$ cat src/rtl/switch_cfg_loader.sv
`timescale 1ns/1ps
// Routing-matrix configuration loader: validates a framed byte stream into a shadow
// register and publishes it to the switch-matrix selectors only after a good checksum.
module switch_cfg_loader #(
    parameter int unsigned N_TB = 5,
    parameter int unsigned N_LR = 4,
    parameter int unsigned CW   = 6,
    localparam int unsigned NE  = 2 * N_TB + 2 * N_LR
) (
    input  logic            clk,
    input  logic            rst_n,
    input  logic [7:0]      in_data,
    input  logic            in_valid,
    output logic            in_ready,
    output logic [NE*CW-1:0] cfg_out,
    output logic            cfg_done,
    output logic            busy,
    output logic [1:0]      err_code
);

    localparam int unsigned IW       = $clog2(NE);
    localparam logic [IW-1:0] IDX_LAST = IW'(NE - 1);
    localparam logic [7:0]  SYNC_BYTE  = 8'hA5;
    localparam logic [7:0]  COUNT_BYTE = 8'(NE);

    typedef enum logic [2:0] {
        S_IDLE   = 3'd0,
        S_COUNT  = 3'd1,
        S_DATA   = 3'd2,
        S_CHECK  = 3'd3,
        S_COMMIT = 3'd4
    } state_t;

    state_t              state_q, state_d;
    logic [NE*CW-1:0]    shadow_q, shadow_d;
    logic [NE*CW-1:0]    cfg_q, cfg_d;
    logic [IW-1:0]       idx_q, idx_d;
    logic [7:0]          xor_q, xor_d;
    logic [1:0]          err_q, err_d;
    logic                done_q, done_d;
    logic                accept_s;

    // Side 0 means "off" and takes any index; other sides bound the index by edge width.
    function automatic logic entry_legal(input logic [7:0] b);
        logic ok;
        case (b[2:0])
            3'd0:       ok = 1'b1;
            3'd1, 3'd3: ok = (32'(b[5:3]) < N_TB);
            3'd2, 3'd4: ok = (32'(b[5:3]) < N_LR);
            default:    ok = 1'b0;
        endcase
        return ok && (b[7:6] == 2'b00);
    endfunction

    assign accept_s = in_valid && (state_q != S_COMMIT);

    // Next-state and datapath updates, driven only by accepted bytes outside COMMIT.
    always_comb begin
        state_d  = state_q;
        shadow_d = shadow_q;
        cfg_d    = cfg_q;
        idx_d    = idx_q;
        xor_d    = xor_q;
        err_d    = err_q;
        done_d   = 1'b0;
        case (state_q)
            S_IDLE: begin
                if (accept_s && (in_data == SYNC_BYTE)) begin
                    state_d = S_COUNT;
                    err_d   = 2'd0;
                    idx_d   = '0;
                    xor_d   = 8'h00;
                end else begin
                    state_d = S_IDLE;
                end
            end
            S_COUNT: begin
                if (!accept_s) begin
                    state_d = S_COUNT;
                end else if (in_data == COUNT_BYTE) begin
                    state_d = S_DATA;
                end else begin
                    err_d   = 2'd1;
                    state_d = S_IDLE;
                end
            end
            S_DATA: begin
                if (!accept_s) begin
                    state_d = S_DATA;
                end else if (entry_legal(in_data)) begin
                    shadow_d[idx_q*CW +: CW] = in_data[CW-1:0];
                    xor_d = xor_q ^ in_data;
                    if (idx_q == IDX_LAST) begin
                        state_d = S_CHECK;
                    end else begin
                        idx_d = idx_q + 1'b1;
                    end
                end else begin
                    err_d   = 2'd2;
                    state_d = S_IDLE;
                end
            end
            S_CHECK: begin
                if (!accept_s) begin
                    state_d = S_CHECK;
                end else if (in_data == xor_q) begin
                    state_d = S_COMMIT;
                end else begin
                    err_d   = 2'd3;
                    state_d = S_IDLE;
                end
            end
            S_COMMIT: begin
                cfg_d   = shadow_q;
                done_d  = 1'b1;
                state_d = S_IDLE;
            end
            default: begin
                state_d = S_IDLE;
            end
        endcase
    end

    // State and datapath registers with synchronous active-low reset.
    always_ff @(posedge clk) begin
        if (!rst_n) begin
            state_q  <= S_IDLE;
            shadow_q <= '0;
            cfg_q    <= '0;
            idx_q    <= '0;
            xor_q    <= 8'h00;
            err_q    <= 2'd0;
            done_q   <= 1'b0;
        end else begin
            state_q  <= state_d;
            shadow_q <= shadow_d;
            cfg_q    <= cfg_d;
            idx_q    <= idx_d;
            xor_q    <= xor_d;
            err_q    <= err_d;
            done_q   <= done_d;
        end
    end

    // Ready is gated by reset so no byte is acknowledged while the loader is held.
    assign in_ready = rst_n && (state_q != S_COMMIT);
    assign busy     = (state_q != S_IDLE);
    assign cfg_out  = cfg_q;
    assign cfg_done = done_q;
    assign err_code = err_q;

endmodule
$ cat config.mk
export PLATFORM = asap7
export DESIGN_NAME = switch_cfg_loader
export DESIGN_NICKNAME = d
export VERILOG_FILES = /design/src/rtl/switch_cfg_loader.sv
export SDC_FILE = /design/constraint.sdc
export NUM_CORES = 1
export LEC_CHECK = 0
export BUFFER_PORTS_ARGS = -buffer_cell BUFx2_ASAP7_75t_R
export CORE_ASPECT_RATIO = 0.9
export CORE_MARGIN = 1
export CORE_UTILIZATION = 35
export CORNER = TC
export CTS_BUF_LIST = BUFx16f_ASAP7_75t_R
export DETAILED_ROUTE_END_ITERATION = 10
export PLACE_DENSITY = 0.63
export SLEW_MARGIN = 15
export SYNTH_ARGS = -nofsm -noshare
export SYNTH_HDL_FRONTEND = slang
export SYNTH_SLANG_ARGS = --single-unit
$ cat constraint.sdc
# times in ps, capacitances in fF
create_clock -name clk -period 360 [get_ports clk]
set_clock_uncertainty 5 [all_clocks]
set_input_delay 72 -clock clk [delete_from_list [all_inputs] [get_ports clk]]
set_output_delay 72 -clock clk [all_outputs]
set_load 1 [all_outputs]
==> flow_summary.html, run 1 <==
<table>
<tr><th>Metric</th><th>Value</th></tr>
<tr><th colspan="2">Clock tree</th></tr>
<tr><td>Number of cells upsized or downsized after cts</td><td>0</td></tr>
<tr><td>Clock tree from TritonCTS</td><td>built</td></tr>
<tr><td>CTS root buffer</td><td>BUFx16f_ASAP7_75t_R</td></tr>
<tr><td>Clock-pin slew on the worst setup and hold paths</td><td>18 ps</td></tr>
<tr><td>Later-pin clock latency in the skew report</td><td>70 ps</td></tr>
<tr><td>TritonCTS Buffers</td><td>14</td></tr>
<tr><td>Total clock sinks</td><td>235</td></tr>
<tr><td>Hold Buf Count CTS</td><td>0</td></tr>
<tr><td>Clock Tree Buf Depth</td><td>3</td></tr>
<tr><td>CTS H-Tree Depth</td><td>1</td></tr>
<tr><th colspan="2">Floorplan</th></tr>
<tr><td>Row count</td><td>72</td></tr>
<tr><td>Die area</td><td>520 sq um</td></tr>
<tr><td>Area of the core</td><td>425 sq um</td></tr>
<tr><td>Top-Level Pins</td><td>124</td></tr>
<tr><td>Horizontal die dimension</td><td>23.9 microns</td></tr>
<tr><td>Die span in y</td><td>21.7 microns</td></tr>
<tr><td>Effective utilization at floorplan</td><td>0.356</td></tr>
<tr><th colspan="2">Global route</th></tr>
<tr><td>Most used routing layer in global routing</td><td>M2</td></tr>
<tr><td>Congestion Overflow GR</td><td>0</td></tr>
<tr><td>Number of global-route vias before repair</td><td>9,420</td></tr>
<tr><td>Global-route track usage on M3</td><td>0.149</td></tr>
<tr><td>M2 track demand over resource</td><td>0.202</td></tr>
<tr><td>Wire length of the first global-routing pass</td><td>5350 microns</td></tr>
<tr><td>All-layer global routing usage</td><td>0.0803</td></tr>
<tr><td>Largest net degree at the start of global routing</td><td>76</td></tr>
<tr><td>M4 track demand over resource</td><td>0.0260</td></tr>
<tr><th colspan="2">Logic synthesis</th></tr>
<tr><td>Nets in the synthesized netlist</td><td>1,125</td></tr>
<tr><td>Xor and xnor area share after synthesis</td><td>0.0148</td></tr>
<tr><td>Area share of the largest cell type after synthesis</td><td>0.453</td></tr>
<tr><td>Ranking of synthesized cells by area</td><td>DFFHQNx1_ASAP7_75t_R, OAI22x1_ASAP7_75t_R, AND3x1_ASAP7_75t_R</td></tr>
<tr><td>Avg Synthesized Cell Area</td><td>0.136 sq um</td></tr>
<tr><td>Most area-hungry cell type in the Yosys netlist</td><td>DFFHQNx1_ASAP7_75t_R</td></tr>
<tr><td>Flops &amp; latches, synth</td><td>235</td></tr>
<tr><td>Combinational family with the most area after synthesis</td><td>compound AO/OA/AOI/OAI gates</td></tr>
<tr><td>Adder and majority gate portion of the synthesized area</td><td>0</td></tr>
<tr><td>Area of the mapped netlist</td><td>151 sq um</td></tr>
<tr><td>Dominant synthesized flop cell</td><td>DFFHQNx1_ASAP7_75t_R</td></tr>
<tr><td>Sequential fraction of the synthesis area</td><td>0.453</td></tr>
<tr><td>Cell count after synthesis</td><td>1,114</td></tr>
<tr><td>Synthesis Warnings</td><td>1</td></tr>
<tr><td>Post-synth ARST share</td><td>0</td></tr>
<tr><td>Number of distinct standard cells referenced by the synthesized netlist</td><td>38</td></tr>
<tr><td>Share of the synthesized area in compound gates (AO/OA/AOI/OAI)</td><td>0.250</td></tr>
<tr><td>Simple-gate area share of the yosys netlist</td><td>0.193</td></tr>
<tr><th colspan="2">Routing</th></tr>
<tr><td>DR vias/cell</td><td>7.71</td></tr>
<tr><td>Count of routing violations after the opening detailed-route iteration</td><td>385</td></tr>
<tr><td>Total DRC errors in the routed layout</td><td>0</td></tr>
<tr><td>Final antenna-violating net count</td><td>0</td></tr>
<tr><td>First-pass detailed-route iteration total</td><td>4</td></tr>
<tr><td>M3 wire length</td><td>1630 microns</td></tr>
<tr><td>Count of vias placed by the detailed router</td><td>10,700</td></tr>
<tr><td>Detailed-routing wirelength on M2</td><td>1480 microns</td></tr>
<tr><td>M4 routed WL</td><td>370 microns</td></tr>
<tr><td>Final WL</td><td>3590 microns</td></tr>
<tr><td>WL per Instance</td><td>2.60 microns</td></tr>
<tr><th colspan="2">STA</th></tr>
<tr><td>Setup repair after global routing missed its margin</td><td>no</td></tr>
<tr><td>Tcrit/Tclk final</td><td>0.951</td></tr>
<tr><td>Relative max-transition margin</td><td>0.419</td></tr>
<tr><td>Max Clk Rate</td><td>2920 MHz</td></tr>
<tr><td>Final setup violation count</td><td>0</td></tr>
<tr><td>Final min period</td><td>342 ps</td></tr>
<tr><td>Pin slew with the least headroom to its limit</td><td>186 ps</td></tr>
<tr><td>Final hold violations</td><td>0</td></tr>
<tr><td>Total negative setup slack</td><td>0 ps</td></tr>
<tr><td>Worst hold-check slack</td><td>29.2 ps</td></tr>
<tr><td>Pins Over Slew Limit</td><td>0</td></tr>
<tr><th colspan="2">Placement</th></tr>
<tr><td>Final weighted congestion of routability-driven global placement</td><td>0.597</td></tr>
<tr><td># port buffers</td><td>123</td></tr>
<tr><td>Cell count after placement</td><td>1,357</td></tr>
<tr><td>Dpl hpwl</td><td>2670 microns</td></tr>
<tr><td>Placed standard-cell area</td><td>164 sq um</td></tr>
<tr><th colspan="2">Critical path</th></tr>
<tr><td>Worst setup slack for register-to-register paths</td><td>18 ps</td></tr>
<tr><td>Crit Path Class</td><td>register to register</td></tr>
<tr><td>Category of the worst setup path launch point</td><td>register</td></tr>
<tr><td>CP max FO</td><td>15</td></tr>
<tr><td>Slowest stage cell, crit path</td><td>DFFHQNx1_ASAP7_75t_R</td></tr>
<tr><td>Kind of capture point of the worst setup path</td><td>register</td></tr>
<tr><td>Start of the worst register-to-register path</td><td>state_q[1]</td></tr>
<tr><td>Worst path required time</td><td>416 ps</td></tr>
<tr><td>Start point of the critical path</td><td>state_q[1]</td></tr>
<tr><td>Slowest Stage Delay on Critical Path</td><td>73 ps</td></tr>
<tr><td>Cell-by-cell listing of the critical path</td><td>INVx2, AND4x2, AND3x4, BUFx6f, AND5x2, BUFx3, NOR2x1, OA21x2</td></tr>
<tr><td>Worst Path Arrival</td><td>399 ps</td></tr>
<tr><th colspan="2">Worst hold path</th></tr>
<tr><td>Hold_sp</td><td>rst_n</td></tr>
<tr><td>Hold Path Class</td><td>input pin to register</td></tr>
<tr><th colspan="2">Cells and area</th></tr>
<tr><td>Area added between synthesis and finish</td><td>12.0%</td></tr>
<tr><td>Post-Layout Cell Count</td><td>1,382</td></tr>
<tr><td>Layout Nets</td><td>1,241</td></tr>
<tr><td>Share of final-layout standard cells stronger than drive strength 1</td><td>0.309</td></tr>
<tr><td>Cell area after layout</td><td>170 sq um</td></tr>
<tr><td>Diodes inserted</td><td>0</td></tr>
<tr><th colspan="2">Power and ir drop</th></tr>
<tr><td>Power density cells</td><td>8190 nW/um^2</td></tr>
<tr><td>Leakage</td><td>0.169 uW</td></tr>
<tr><td>Worst-case vdd ir drop</td><td>0.00445 V</td></tr>
<tr><td>Total power after layout</td><td>1390 uW</td></tr>
<tr><th colspan="2">Outcome</th></tr>
<tr><td>Outcome</td><td>finished, final reports clean</td></tr>
<tr><th colspan="2">Flow run</th></tr>
<tr><td>Max-cap viol count</td><td>0</td></tr>
</table>
## synthesized netlist by cell type, types with 5 or more instances
cell                    n
OR2x2_ASAP7_75t_R      14
OAI21x1_ASAP7_75t_R     8
OA21x2_ASAP7_75t_R     54
OA211x2_ASAP7_75t_R    49
OR3x1_ASAP7_75t_R      14
AND5x1_ASAP7_75t_R      5
INVx1_ASAP7_75t_R     159
OAI22x1_ASAP7_75t_R    85
BUFx2_ASAP7_75t_R      58
AND4x1_ASAP7_75t_R     25
AND2x2_ASAP7_75t_R     36
AOI21x1_ASAP7_75t_R    23
AO21x1_ASAP7_75t_R     37
AND3x1_ASAP7_75t_R     81
BUFx3_ASAP7_75t_R      16
AO22x1_ASAP7_75t_R     29
AO32x1_ASAP7_75t_R     14
NAND2x1_ASAP7_75t_R    70
OR4x1_ASAP7_75t_R      18
DFFHQNx1_ASAP7_75t_R  235
AOI211x1_ASAP7_75t_R    6
XNOR2x2_ASAP7_75t_R    12
NOR2x1_ASAP7_75t_R     38
## path summary, 6_finish.rpt
kind / endpoint / cells past startpoint
worst max-delay path: shadow_q[76] / 8
worst min-delay path: err_code[0] / 2
worst max register to register: shadow_q[76] / 8
worst min register to register: cfg_out[7] / 1
## placed cells by master, fill, tap and decap left out, types with 15 or more instances in the layout
cell,n
OA211x2_ASAP7_75t_R,49
NOR2x1_ASAP7_75t_R,38
AND3x1_ASAP7_75t_R,81
OR4x1_ASAP7_75t_R,18
AND2x2_ASAP7_75t_R,36
BUFx2_ASAP7_75t_R,122
AND4x1_ASAP7_75t_R,25
AOI21x1_ASAP7_75t_R,23
AO22x1_ASAP7_75t_R,29
OAI22x1_ASAP7_75t_R,85
AO21x1_ASAP7_75t_R,37
OA21x2_ASAP7_75t_R,54
BUFx16f_ASAP7_75t_R,15
INVx1_ASAP7_75t_R,160
DFFHQNx1_ASAP7_75t_R,235
BUFx3_ASAP7_75t_R,47
NAND2x1_ASAP7_75t_R,70
## cell type report
type,instances,area [sq um]
sequential,235,68.5
clock buffer,15,4.81
clock inverter,9,0.656
fill,2035,256
timing repair buffer,180,15.0
multi-input combinational,637,69.3
tap,144,4.20
inverter,162,7.13
## kinds of logic after synthesis
logic type	after synthesis
simple gates	313
compound gates	310
buf+inv	242
flops	235
xor+xnor	14
## critical path, delay by kind of cell, from the launching register on
family / cells / cell delay, ps
AOI/OAI and AO/OA: 1 / 25
buffers and inverters: 3 / 74
DFF: 1 / 73
and+or+nand+nor: 4 / 151
## stage by stage
step                      worst slack, ps  utilization
after CTS                            21.7        0.399
after detailed placement             7.59        0.386
after global placement               8.30        0.386
after global routing                 8.57        0.399
after floorplan                      45.7            -
final                                17.7        0.399
## state kept, by name, indices dropped and copies added (netlist names)
name      cells
state_q       3
cfg_out     108
xor_q         8
err_code      2
shadow_q    108
idx_q         5
cfg_done      1
## per-layer routing
layer | vias to the layer above | share of wire
M6 | 0 | 0.00028
M5 | 2 | 0.031
M4 | 133 | 0.10
M2 | 5777 | 0.41
M3 | 671 | 0.45
M1 | 4071 | -
M7 | - | 0
## what timing repair did
item                                   4_1_cts  5_1_grt
endpoints found under the hold margin        0        0
setup endpoints to repair                    1        0
setup buffers                                1        0
## power by group
part | internal (uW) | total (uW) | switching [uW]
registers | 774 | 774 | 0.0978
clock network | 298 | 576 | 278
logic | 10.8 | 39.0 | 28.2
total | 1080 | 1390 | 306
No activity file was read; power rests on OpenSTA's default activity.
==> inputs of run 2 (changes only) <==
--- a/config.mk
+++ b/config.mk
@@ -5,7 +5,7 @@
 export SDC_FILE = /design/constraint.sdc
 export NUM_CORES = 1
 export LEC_CHECK = 0
-export BUFFER_PORTS_ARGS = -buffer_cell BUFx2_ASAP7_75t_R
+export BUFFER_PORTS_ARGS = -buffer_cell BUFx3_ASAP7_75t_R
 export CORE_ASPECT_RATIO = 0.9
 export CORE_MARGIN = 1
 export CORE_UTILIZATION = 35
@@ -13,6 +13,7 @@
 export CTS_BUF_LIST = BUFx16f_ASAP7_75t_R
 export DETAILED_ROUTE_END_ITERATION = 10
 export PLACE_DENSITY = 0.63
+export RECOVER_POWER = 50
 export SLEW_MARGIN = 15
 export SYNTH_ARGS = -nofsm -noshare
 export SYNTH_HDL_FRONTEND = slang
==> run 2 against run 1 <==
Net effect: final cell count about the same; maximum frequency fell by 0.94%; design area is essentially flat; combinational power about the same; critical endpoint is now shadow_q[102]; largest power group unchanged.
==> flow_summary.html, run 2 (synthesis results as in run 1) <==
<table>
<tr><th>Metric</th><th>Value</th></tr>
<tr><th colspan="2">Power and ir drop</th></tr>
<tr><td>Worst-case vdd ir drop</td><td>0.00425 V</td></tr>
<tr><td>Total power after layout</td><td>1400 uW</td></tr>
<tr><td>Leakage</td><td>0.167 uW</td></tr>
<tr><td>Power density cells</td><td>8270 nW/um^2</td></tr>
<tr><th colspan="2">Cells and area</th></tr>
<tr><td>Share of final-layout standard cells stronger than drive strength 1</td><td>0.309</td></tr>
<tr><td>Layout Nets</td><td>1,242</td></tr>
<tr><td>Most common library cell in the layout ignoring fill and taps</td><td>DFFHQNx1_ASAP7_75t_R</td></tr>
<tr><td>Diodes inserted</td><td>0</td></tr>
<tr><td>Area added between synthesis and finish</td><td>11.9%</td></tr>
<tr><td>Most used cells in the layout excluding fill and tap cells</td><td>DFFHQNx1_ASAP7_75t_R, INVx1_ASAP7_75t_R, BUFx2_ASAP7_75t_R</td></tr>
<tr><th colspan="2">Placement</th></tr>
<tr><td># port buffers</td><td>123</td></tr>
<tr><td>Dpl hpwl</td><td>2680 microns</td></tr>
<tr><td>Final weighted congestion of routability-driven global placement</td><td>0.619</td></tr>
<tr><th colspan="2">Global route</th></tr>
<tr><td>Wire length of the first global-routing pass</td><td>5290 microns</td></tr>
<tr><td>Largest net degree at the start of global routing</td><td>76</td></tr>
<tr><td>Congestion Overflow GR</td><td>0</td></tr>
<tr><td>Number of global-route vias before repair</td><td>9,292</td></tr>
<tr><td>All-layer global routing usage</td><td>0.0794</td></tr>
<tr><th colspan="2">Floorplan</th></tr>
<tr><td>Row count</td><td>72</td></tr>
<tr><td>Horizontal die dimension</td><td>23.9 microns</td></tr>
<tr><td>Die area</td><td>520 sq um</td></tr>
<tr><td>Effective utilization at floorplan</td><td>0.356</td></tr>
<tr><td>Area of the core</td><td>425 sq um</td></tr>
<tr><td>Top-Level Pins</td><td>124</td></tr>
<tr><td>Die span in y</td><td>21.7 microns</td></tr>
<tr><th colspan="2">Critical path</th></tr>
<tr><td>Crit path top cell by count</td><td>AND3x1_ASAP7_75t_R</td></tr>
<tr><td>Worst setup slack for register-to-register paths</td><td>14 ps</td></tr>
<tr><td>CP max FO</td><td>10</td></tr>
<tr><td>Cell family with the largest share of critical-path delay</td><td>simple AND/OR/NAND/NOR gates</td></tr>
<tr><td>Cell-by-cell listing of the critical path</td><td>BUFx2, AND3x1, AND3x1, NAND2x1, BUFx3, OA211x2</td></tr>
<tr><td>Number of buffer and inverter stages on the critical path</td><td>2</td></tr>
<tr><td>Crit Path Class</td><td>register to register</td></tr>
<tr><td>Number of cells on the worst reg-to-reg path</td><td>6</td></tr>
<tr><td>Worst path required time</td><td>415 ps</td></tr>
<tr><td>Kind of capture point of the worst setup path</td><td>register</td></tr>
<tr><td>Critical register-to-register path endpoint</td><td>shadow_q[102]</td></tr>
<tr><td>Start of the worst register-to-register path</td><td>idx_q[3]</td></tr>
<tr><td>Category of the worst setup path launch point</td><td>register</td></tr>
<tr><td>Worst Path Arrival</td><td>401 ps</td></tr>
<tr><td>Slowest Stage Delay on Critical Path</td><td>78 ps</td></tr>
<tr><td>Slowest stage cell, crit path</td><td>DFFHQNx1_ASAP7_75t_R</td></tr>
<tr><th colspan="2">Clock tree</th></tr>
<tr><td>CTS root buffer</td><td>BUFx16f_ASAP7_75t_R</td></tr>
<tr><td>Clock Tree Buf Depth</td><td>3</td></tr>
<tr><td>Hold Buf Count CTS</td><td>0</td></tr>
<tr><td>Later-pin clock latency in the skew report</td><td>69 ps</td></tr>
<tr><td>Total clock sinks</td><td>235</td></tr>
<tr><td>Clock tree from TritonCTS</td><td>built</td></tr>
<tr><td>TritonCTS Buffers</td><td>14</td></tr>
<tr><td>Buffer count from post-CTS setup fixing</td><td>1</td></tr>
<tr><td>Number of cells upsized or downsized after cts</td><td>0</td></tr>
<tr><td>CTS H-Tree Depth</td><td>1</td></tr>
<tr><td>Clock-pin slew on the worst setup and hold paths</td><td>16 ps</td></tr>
<tr><th colspan="2">STA</th></tr>
<tr><td>Pins Over Slew Limit</td><td>0</td></tr>
<tr><td>Setup repair after global routing missed its margin</td><td>no</td></tr>
<tr><td>Max Clk Rate</td><td>2890 MHz</td></tr>
<tr><td>Final min period</td><td>346 ps</td></tr>
<tr><td>Total negative setup slack</td><td>0 ps</td></tr>
<tr><td>Pin slew with the least headroom to its limit</td><td>177 ps</td></tr>
<tr><td>Tcrit/Tclk final</td><td>0.960</td></tr>
<tr><td>Relative max-transition margin</td><td>0.446</td></tr>
<tr><td>Final setup violation count</td><td>0</td></tr>
<tr><td>Final hold violations</td><td>0</td></tr>
<tr><th colspan="2">Outcome</th></tr>
<tr><td>Outcome</td><td>finished, final reports clean</td></tr>
<tr><th colspan="2">Routing</th></tr>
<tr><td>Count of vias placed by the detailed router</td><td>10,500</td></tr>
<tr><td>First-pass detailed-route iteration total</td><td>4</td></tr>
<tr><td>Total DRC errors in the routed layout</td><td>0</td></tr>
<tr><td>DR vias/cell</td><td>7.61</td></tr>
<tr><td>Final antenna-violating net count</td><td>0</td></tr>
<tr><td>Count of routing violations after the opening detailed-route iteration</td><td>354</td></tr>
<tr><td>Final WL</td><td>3560 microns</td></tr>
<tr><td>WL per Instance</td><td>2.57 microns</td></tr>
<tr><th colspan="2">Flow run</th></tr>
<tr><td>Max-cap viol count</td><td>0</td></tr>
<tr><th colspan="2">Worst hold path</th></tr>
<tr><td>Depth of the worst hold-timing path</td><td>3</td></tr>
<tr><td>Hold Path Class</td><td>input pin to register</td></tr>
<tr><td>Hold_sp</td><td>in_valid</td></tr>
<tr><td>Endpoint with the worst hold slack</td><td>state_q[0]</td></tr>
</table>
[run 2: cell type report]
type / count / area (sq um)
clock inverter: 8 / 0.744
multi-input combinational: 637 / 69.3
inverter: 162 / 7.13
sequential: 235 / 68.5
timing repair buffer: 181 / 14.4
tap: 144 / 4.20
clock buffer: 16 / 5.13
fill: 2068 / 256
[run 2: worst min-delay path, cell delays in order]
cell	delay, ps
BUFx3_ASAP7_75t_R	17
NOR2x1_ASAP7_75t_R	11
OA21x2_ASAP7_75t_R	23
[run 2: worst max path at each step]
stage                          start       endpoint  cells after the start
final                       idx_q[3]  shadow_q[102]                      6
after CTS                 state_q[1]       in_ready                      5
after detailed placement  in_data[2]   shadow_q[23]                      7
after floorplan           in_data[4]   shadow_q[86]                      9
after global placement    in_data[2]   shadow_q[13]                      8
after global routing      state_q[1]       in_ready                      5
[run 2: stage by stage]
stage | worst slack (ps) | hold WS (ps) | std cells | area, sq um | util
after global routing | 6.72 | 35.1 | 1383 | 169 | 0.399
after floorplan | 45.7 | 45.5 | 1114 | 151 | -
after CTS | 21.0 | 32.9 | 1383 | 171 | 0.403
after detailed placement | 5.85 | 47.7 | 1358 | 165 | 0.389
after global placement | 9.98 | 47.3 | 1358 | 165 | 0.389
final | 14.4 | 37.6 | 1383 | 169 | 0.399
[run 2: report_power, final]
group          switching [uW]  internal [uW]
registers               0.134            774
clock network             274            315
logic                    27.9           10.9
total                     302           1100
[run 2: per-layer routing]
layer  vias up  routed length [microns]  global-route usage
M7           -                        0                   0
M6           0                        0                   0
M5           0                      108              0.0146
M4         119                      336              0.0240
M3         630                     1620               0.149
M2        5701                     1490               0.202
M1        4073                        -                   -
==> inputs of run 3 (changes only) <==
--- a/config.mk
+++ b/config.mk
@@ -5,6 +5,7 @@
 export SDC_FILE = /design/constraint.sdc
 export NUM_CORES = 1
 export LEC_CHECK = 0
+export ABC_AREA = 1
 export BUFFER_PORTS_ARGS = -buffer_cell BUFx3_ASAP7_75t_R
 export CORE_ASPECT_RATIO = 0.9
 export CORE_MARGIN = 1
==> run 3 against run 2 <==
Net effect: worst hold slack worse by 12 ps; sequential share of layout area is 4.7 points lower; non-clock buffer count is 59 higher.
==> flow_summary.html, run 3 <==
<table>
<tr><th>Metric</th><th>Value</th></tr>
<tr><th colspan="2">Outcome</th></tr>
<tr><td>Outcome</td><td>finished, final reports clean</td></tr>
<tr><th colspan="2">Cells and area</th></tr>
<tr><td>Cell area after layout</td><td>192 sq um</td></tr>
<tr><td>Most used cells in the layout excluding fill and tap cells</td><td>INVx1_ASAP7_75t_R, DFFHQNx1_ASAP7_75t_R, NOR2x1_ASAP7_75t_R</td></tr>
<tr><td>Share of final-layout standard cells stronger than drive strength 1</td><td>0.263</td></tr>
<tr><td>Diodes inserted</td><td>0</td></tr>
<tr><td>Area added between synthesis and finish</td><td>16.2%</td></tr>
<tr><td>Layout Nets</td><td>1,511</td></tr>
<tr><td>Most common library cell in the layout ignoring fill and taps</td><td>INVx1_ASAP7_75t_R</td></tr>
<tr><td>Number of filler cells placed in the layout</td><td>2,274</td></tr>
<tr><td>Final core utilization</td><td>0.415</td></tr>
<tr><th colspan="2">Worst hold path</th></tr>
<tr><td>Hold Path Class</td><td>input pin to register</td></tr>
<tr><td>Hold_sp</td><td>in_data[5]</td></tr>
<tr><th colspan="2">STA</th></tr>
<tr><td>Final min period</td><td>352 ps</td></tr>
<tr><td>Tcrit/Tclk final</td><td>0.977</td></tr>
<tr><td>Pin slew with the least headroom to its limit</td><td>225 ps</td></tr>
<tr><td>Max Clk Rate</td><td>2840 MHz</td></tr>
<tr><td>Final setup violation count</td><td>0</td></tr>
<tr><td>Pins Over Slew Limit</td><td>0</td></tr>
<tr><td>Relative max-transition margin</td><td>0.298</td></tr>
<tr><td>Final hold violations</td><td>0</td></tr>
<tr><td>Setup repair after global routing missed its margin</td><td>yes</td></tr>
<tr><th colspan="2">Power and ir drop</th></tr>
<tr><td>Leakage</td><td>0.191 uW</td></tr>
<tr><td>Share of total power in sequential cells</td><td>0.560</td></tr>
<tr><td>Total power after layout</td><td>1380 uW</td></tr>
<tr><td>Power density cells</td><td>7200 nW/um^2</td></tr>
<tr><td>Internal power component</td><td>1080 uW</td></tr>
<tr><td>Combinational power share</td><td>0.029</td></tr>
<tr><td>Worst-case vdd ir drop</td><td>0.00318 V</td></tr>
<tr><td>Net Sw Frac</td><td>0.217</td></tr>
<tr><td>Part of the power in the clock network</td><td>0.411</td></tr>
<tr><td>Switching power</td><td>300 uW</td></tr>
<tr><th colspan="2">Placement</th></tr>
<tr><td>Dpl hpwl</td><td>2870 microns</td></tr>
<tr><td>Final weighted congestion of routability-driven global placement</td><td>0.611</td></tr>
<tr><td>Placed standard-cell area</td><td>183 sq um</td></tr>
<tr><td># port buffers</td><td>123</td></tr>
<tr><th colspan="2">Floorplan</th></tr>
<tr><td>Die span in y</td><td>22.6 microns</td></tr>
<tr><td>Row count</td><td>75</td></tr>
<tr><td>Horizontal die dimension</td><td>24.9 microns</td></tr>
<tr><td>Top-Level Pins</td><td>124</td></tr>
<tr><td>Area of the core</td><td>463 sq um</td></tr>
<tr><td>Die area</td><td>562 sq um</td></tr>
<tr><td>Effective utilization at floorplan</td><td>0.357</td></tr>
<tr><th colspan="2">Critical path</th></tr>
<tr><td>Start point of the critical path</td><td>idx_q[2]</td></tr>
<tr><td>CP max FO</td><td>9</td></tr>
<tr><td>Start of the worst register-to-register path</td><td>idx_q[2]</td></tr>
<tr><td>Category of the worst setup path launch point</td><td>register</td></tr>
<tr><td>Crit Path Class</td><td>register to register</td></tr>
<tr><td>Worst path required time</td><td>409 ps</td></tr>
<tr><td>Worst Path Arrival</td><td>400 ps</td></tr>
<tr><td>Kind of capture point of the worst setup path</td><td>register</td></tr>
<tr><td>Worst setup slack for register-to-register paths</td><td>8 ps</td></tr>
<tr><th colspan="2">Clock tree</th></tr>
<tr><td>CTS H-Tree Depth</td><td>1</td></tr>
<tr><td>Clock-pin slew on the worst setup and hold paths</td><td>16 ps</td></tr>
<tr><td>TritonCTS Buffers</td><td>14</td></tr>
<tr><td>Total clock sinks</td><td>235</td></tr>
<tr><td>Clock tree from TritonCTS</td><td>built</td></tr>
<tr><td>Later-pin clock latency in the skew report</td><td>68 ps</td></tr>
<tr><td>CTS root buffer</td><td>BUFx16f_ASAP7_75t_R</td></tr>
<tr><td>Clock Tree Buf Depth</td><td>3</td></tr>
<tr><th colspan="2">Logic synthesis</th></tr>
<tr><td>Cell count after synthesis</td><td>1,300</td></tr>
<tr><td>Area share of the largest cell type after synthesis</td><td>0.415</td></tr>
<tr><td>Most frequent cell after synthesis</td><td>INVx1_ASAP7_75t_R</td></tr>
<tr><td>Number of distinct standard cells referenced by the synthesized netlist</td><td>38</td></tr>
<tr><td>Dominant synthesized flop cell</td><td>DFFHQNx1_ASAP7_75t_R</td></tr>
<tr><td>Leading cell types by count after synthesis</td><td>INVx1_ASAP7_75t_R, DFFHQNx1_ASAP7_75t_R, NOR2x1_ASAP7_75t_R</td></tr>
<tr><td>Nets in the synthesized netlist</td><td>1,311</td></tr>
<tr><td>Avg Synthesized Cell Area</td><td>0.127 sq um</td></tr>
<tr><td>Most area-hungry cell type in the Yosys netlist</td><td>DFFHQNx1_ASAP7_75t_R</td></tr>
<tr><td>Sequential fraction of the synthesis area</td><td>0.415</td></tr>
<tr><td>Area of the mapped netlist</td><td>165 sq um</td></tr>
<tr><td>Post-synth ARST share</td><td>0</td></tr>
<tr><td>Flops &amp; latches, synth</td><td>235</td></tr>
<tr><td>Synthesis Warnings</td><td>1</td></tr>
<tr><td>Ranking of synthesized cells by area</td><td>DFFHQNx1_ASAP7_75t_R, AO22x1_ASAP7_75t_R, INVx1_ASAP7_75t_R</td></tr>
<tr><th colspan="2">Routing</th></tr>
<tr><td>WL per Instance</td><td>2.25 microns</td></tr>
<tr><td>M3 wire length</td><td>1820 microns</td></tr>
<tr><td>Count of vias placed by the detailed router</td><td>11,100</td></tr>
<tr><td>DR vias/cell</td><td>6.70</td></tr>
<tr><td>Detailed-routing wirelength on M2</td><td>1560 microns</td></tr>
<tr><td>First-pass detailed-route iteration total</td><td>4</td></tr>
<tr><td>Total DRC errors in the routed layout</td><td>0</td></tr>
<tr><td>Final WL</td><td>3740 microns</td></tr>
<tr><td>M4 routed WL</td><td>277 microns</td></tr>
<tr><td>Count of routing violations after the opening detailed-route iteration</td><td>135</td></tr>
<tr><td>Final antenna-violating net count</td><td>0</td></tr>
<tr><th colspan="2">Flow run</th></tr>
<tr><td>Max-cap viol count</td><td>0</td></tr>
<tr><th colspan="2">Global route</th></tr>
<tr><td>Largest net degree at the start of global routing</td><td>69</td></tr>
<tr><td>Wire length of the first global-routing pass</td><td>5610 microns</td></tr>
<tr><td>Number of global-route vias before repair</td><td>9,929</td></tr>
<tr><td>All-layer global routing usage</td><td>0.0786</td></tr>
<tr><td>Congestion Overflow GR</td><td>0</td></tr>
</table>
run 3: cell types whose count changed in the layout (fill, tap and decap cells not counted), moves of 63 or more:
cell,delta
AO22x1_ASAP7_75t_R,+79
OAI22x1_ASAP7_75t_R,-81
INVx1_ASAP7_75t_R,+115
NOR2x1_ASAP7_75t_R,+92
OAI21x1_ASAP7_75t_R,+63
AND3x1_ASAP7_75t_R,-63
run 3: repair_timing:
item                                    CTS  global route
pin swaps                                 4            15
cloned                                    1             2
hold buffers                              0             0
gates resized for setup                   5            23
setup buffers                             4            30
endpoints found under the setup margin   23            75
run 3: layer usage:
layer	GRT usage	part of all wire	vias to the layer above
M1	-	-	4517
M2	0.191	0.42	6020
M3	0.160	0.49	480
M4	0.0192	0.074	88
M5	0.0115	0.021	0
M6	0	0	0
M7	0	0	-
run 3: logic make-up after synthesis:
| group | Yosys count | share of synthesized area |
|---|---|---|
| buf+inv | 347 | 0.110 |
| compound gates | 344 | 0.247 |
| flops | 235 | 0.415 |
| xor+xnor | 16 | 0.0156 |
| simple gates | 358 | 0.212 |
run 3: power by group through the flow:
stage                     Combinational [uW]  Sequential, uW  Clock, uW
final                                   40.2             774        567
after detailed placement                39.8             801          0
after floorplan                         31.9             801          0
after CTS                               39.9             776        575
after global routing                    42.4             772        596
after global placement                  39.6             801          0
run 3: critical path: stages (launching register included):
cell,delay [ps]
DFFHQNx1_ASAP7_75t_R,54
BUFx6f_ASAP7_75t_R,25
XOR2x2_ASAP7_75t_R,31
XOR2x2_ASAP7_75t_R,40
XNOR2x2_ASAP7_75t_R,56
NAND3x2_ASAP7_75t_R,32
NOR2x1_ASAP7_75t_R,20
AND2x2_ASAP7_75t_R,29
INVx1_ASAP7_75t_R,16
NOR2x1_ASAP7_75t_R,14
NOR2x1_ASAP7_75t_R,13
run 3: final timing paths:
| check | endpoint | cells after the start |
|---|---|---|
| worst min register to register | shadow_q[49] | 1 |
| worst max register to register | shadow_q[9] | 10 |
| worst min-delay path | shadow_q[5] | 2 |
| worst max-delay path | shadow_q[9] | 10 |
run 3: metrics by stage:
stage | setup TNS, ps | hold WS, ps | std cells | setup WS, ps
floorplan | -123 | 46.5 | 1300 | -16.8
global placement | -22.0 | 48.3 | 1597 | -6.04
detailed placement | -44.1 | 48.5 | 1597 | -7.71
CTS | -3.54 | 21.4 | 1626 | -3.54
global route | -4.26 | 22.9 | 1658 | -1.48
finish | 0 | 26.0 | 1658 | 8.43
run 3: area by class of cell:
type	count	area, sq um	share of cell area
Clock buffer	15	4.81	0.0251
Clock inverter	9	0.539	0.00281
Inverter	288	13.0	0.0678
Multi-Input combinational cell	721	80.0	0.417
Sequential cell	235	68.5	0.357
Tap cell	150	4.37	0.0228
Timing Repair Buffer	240	20.5	0.107
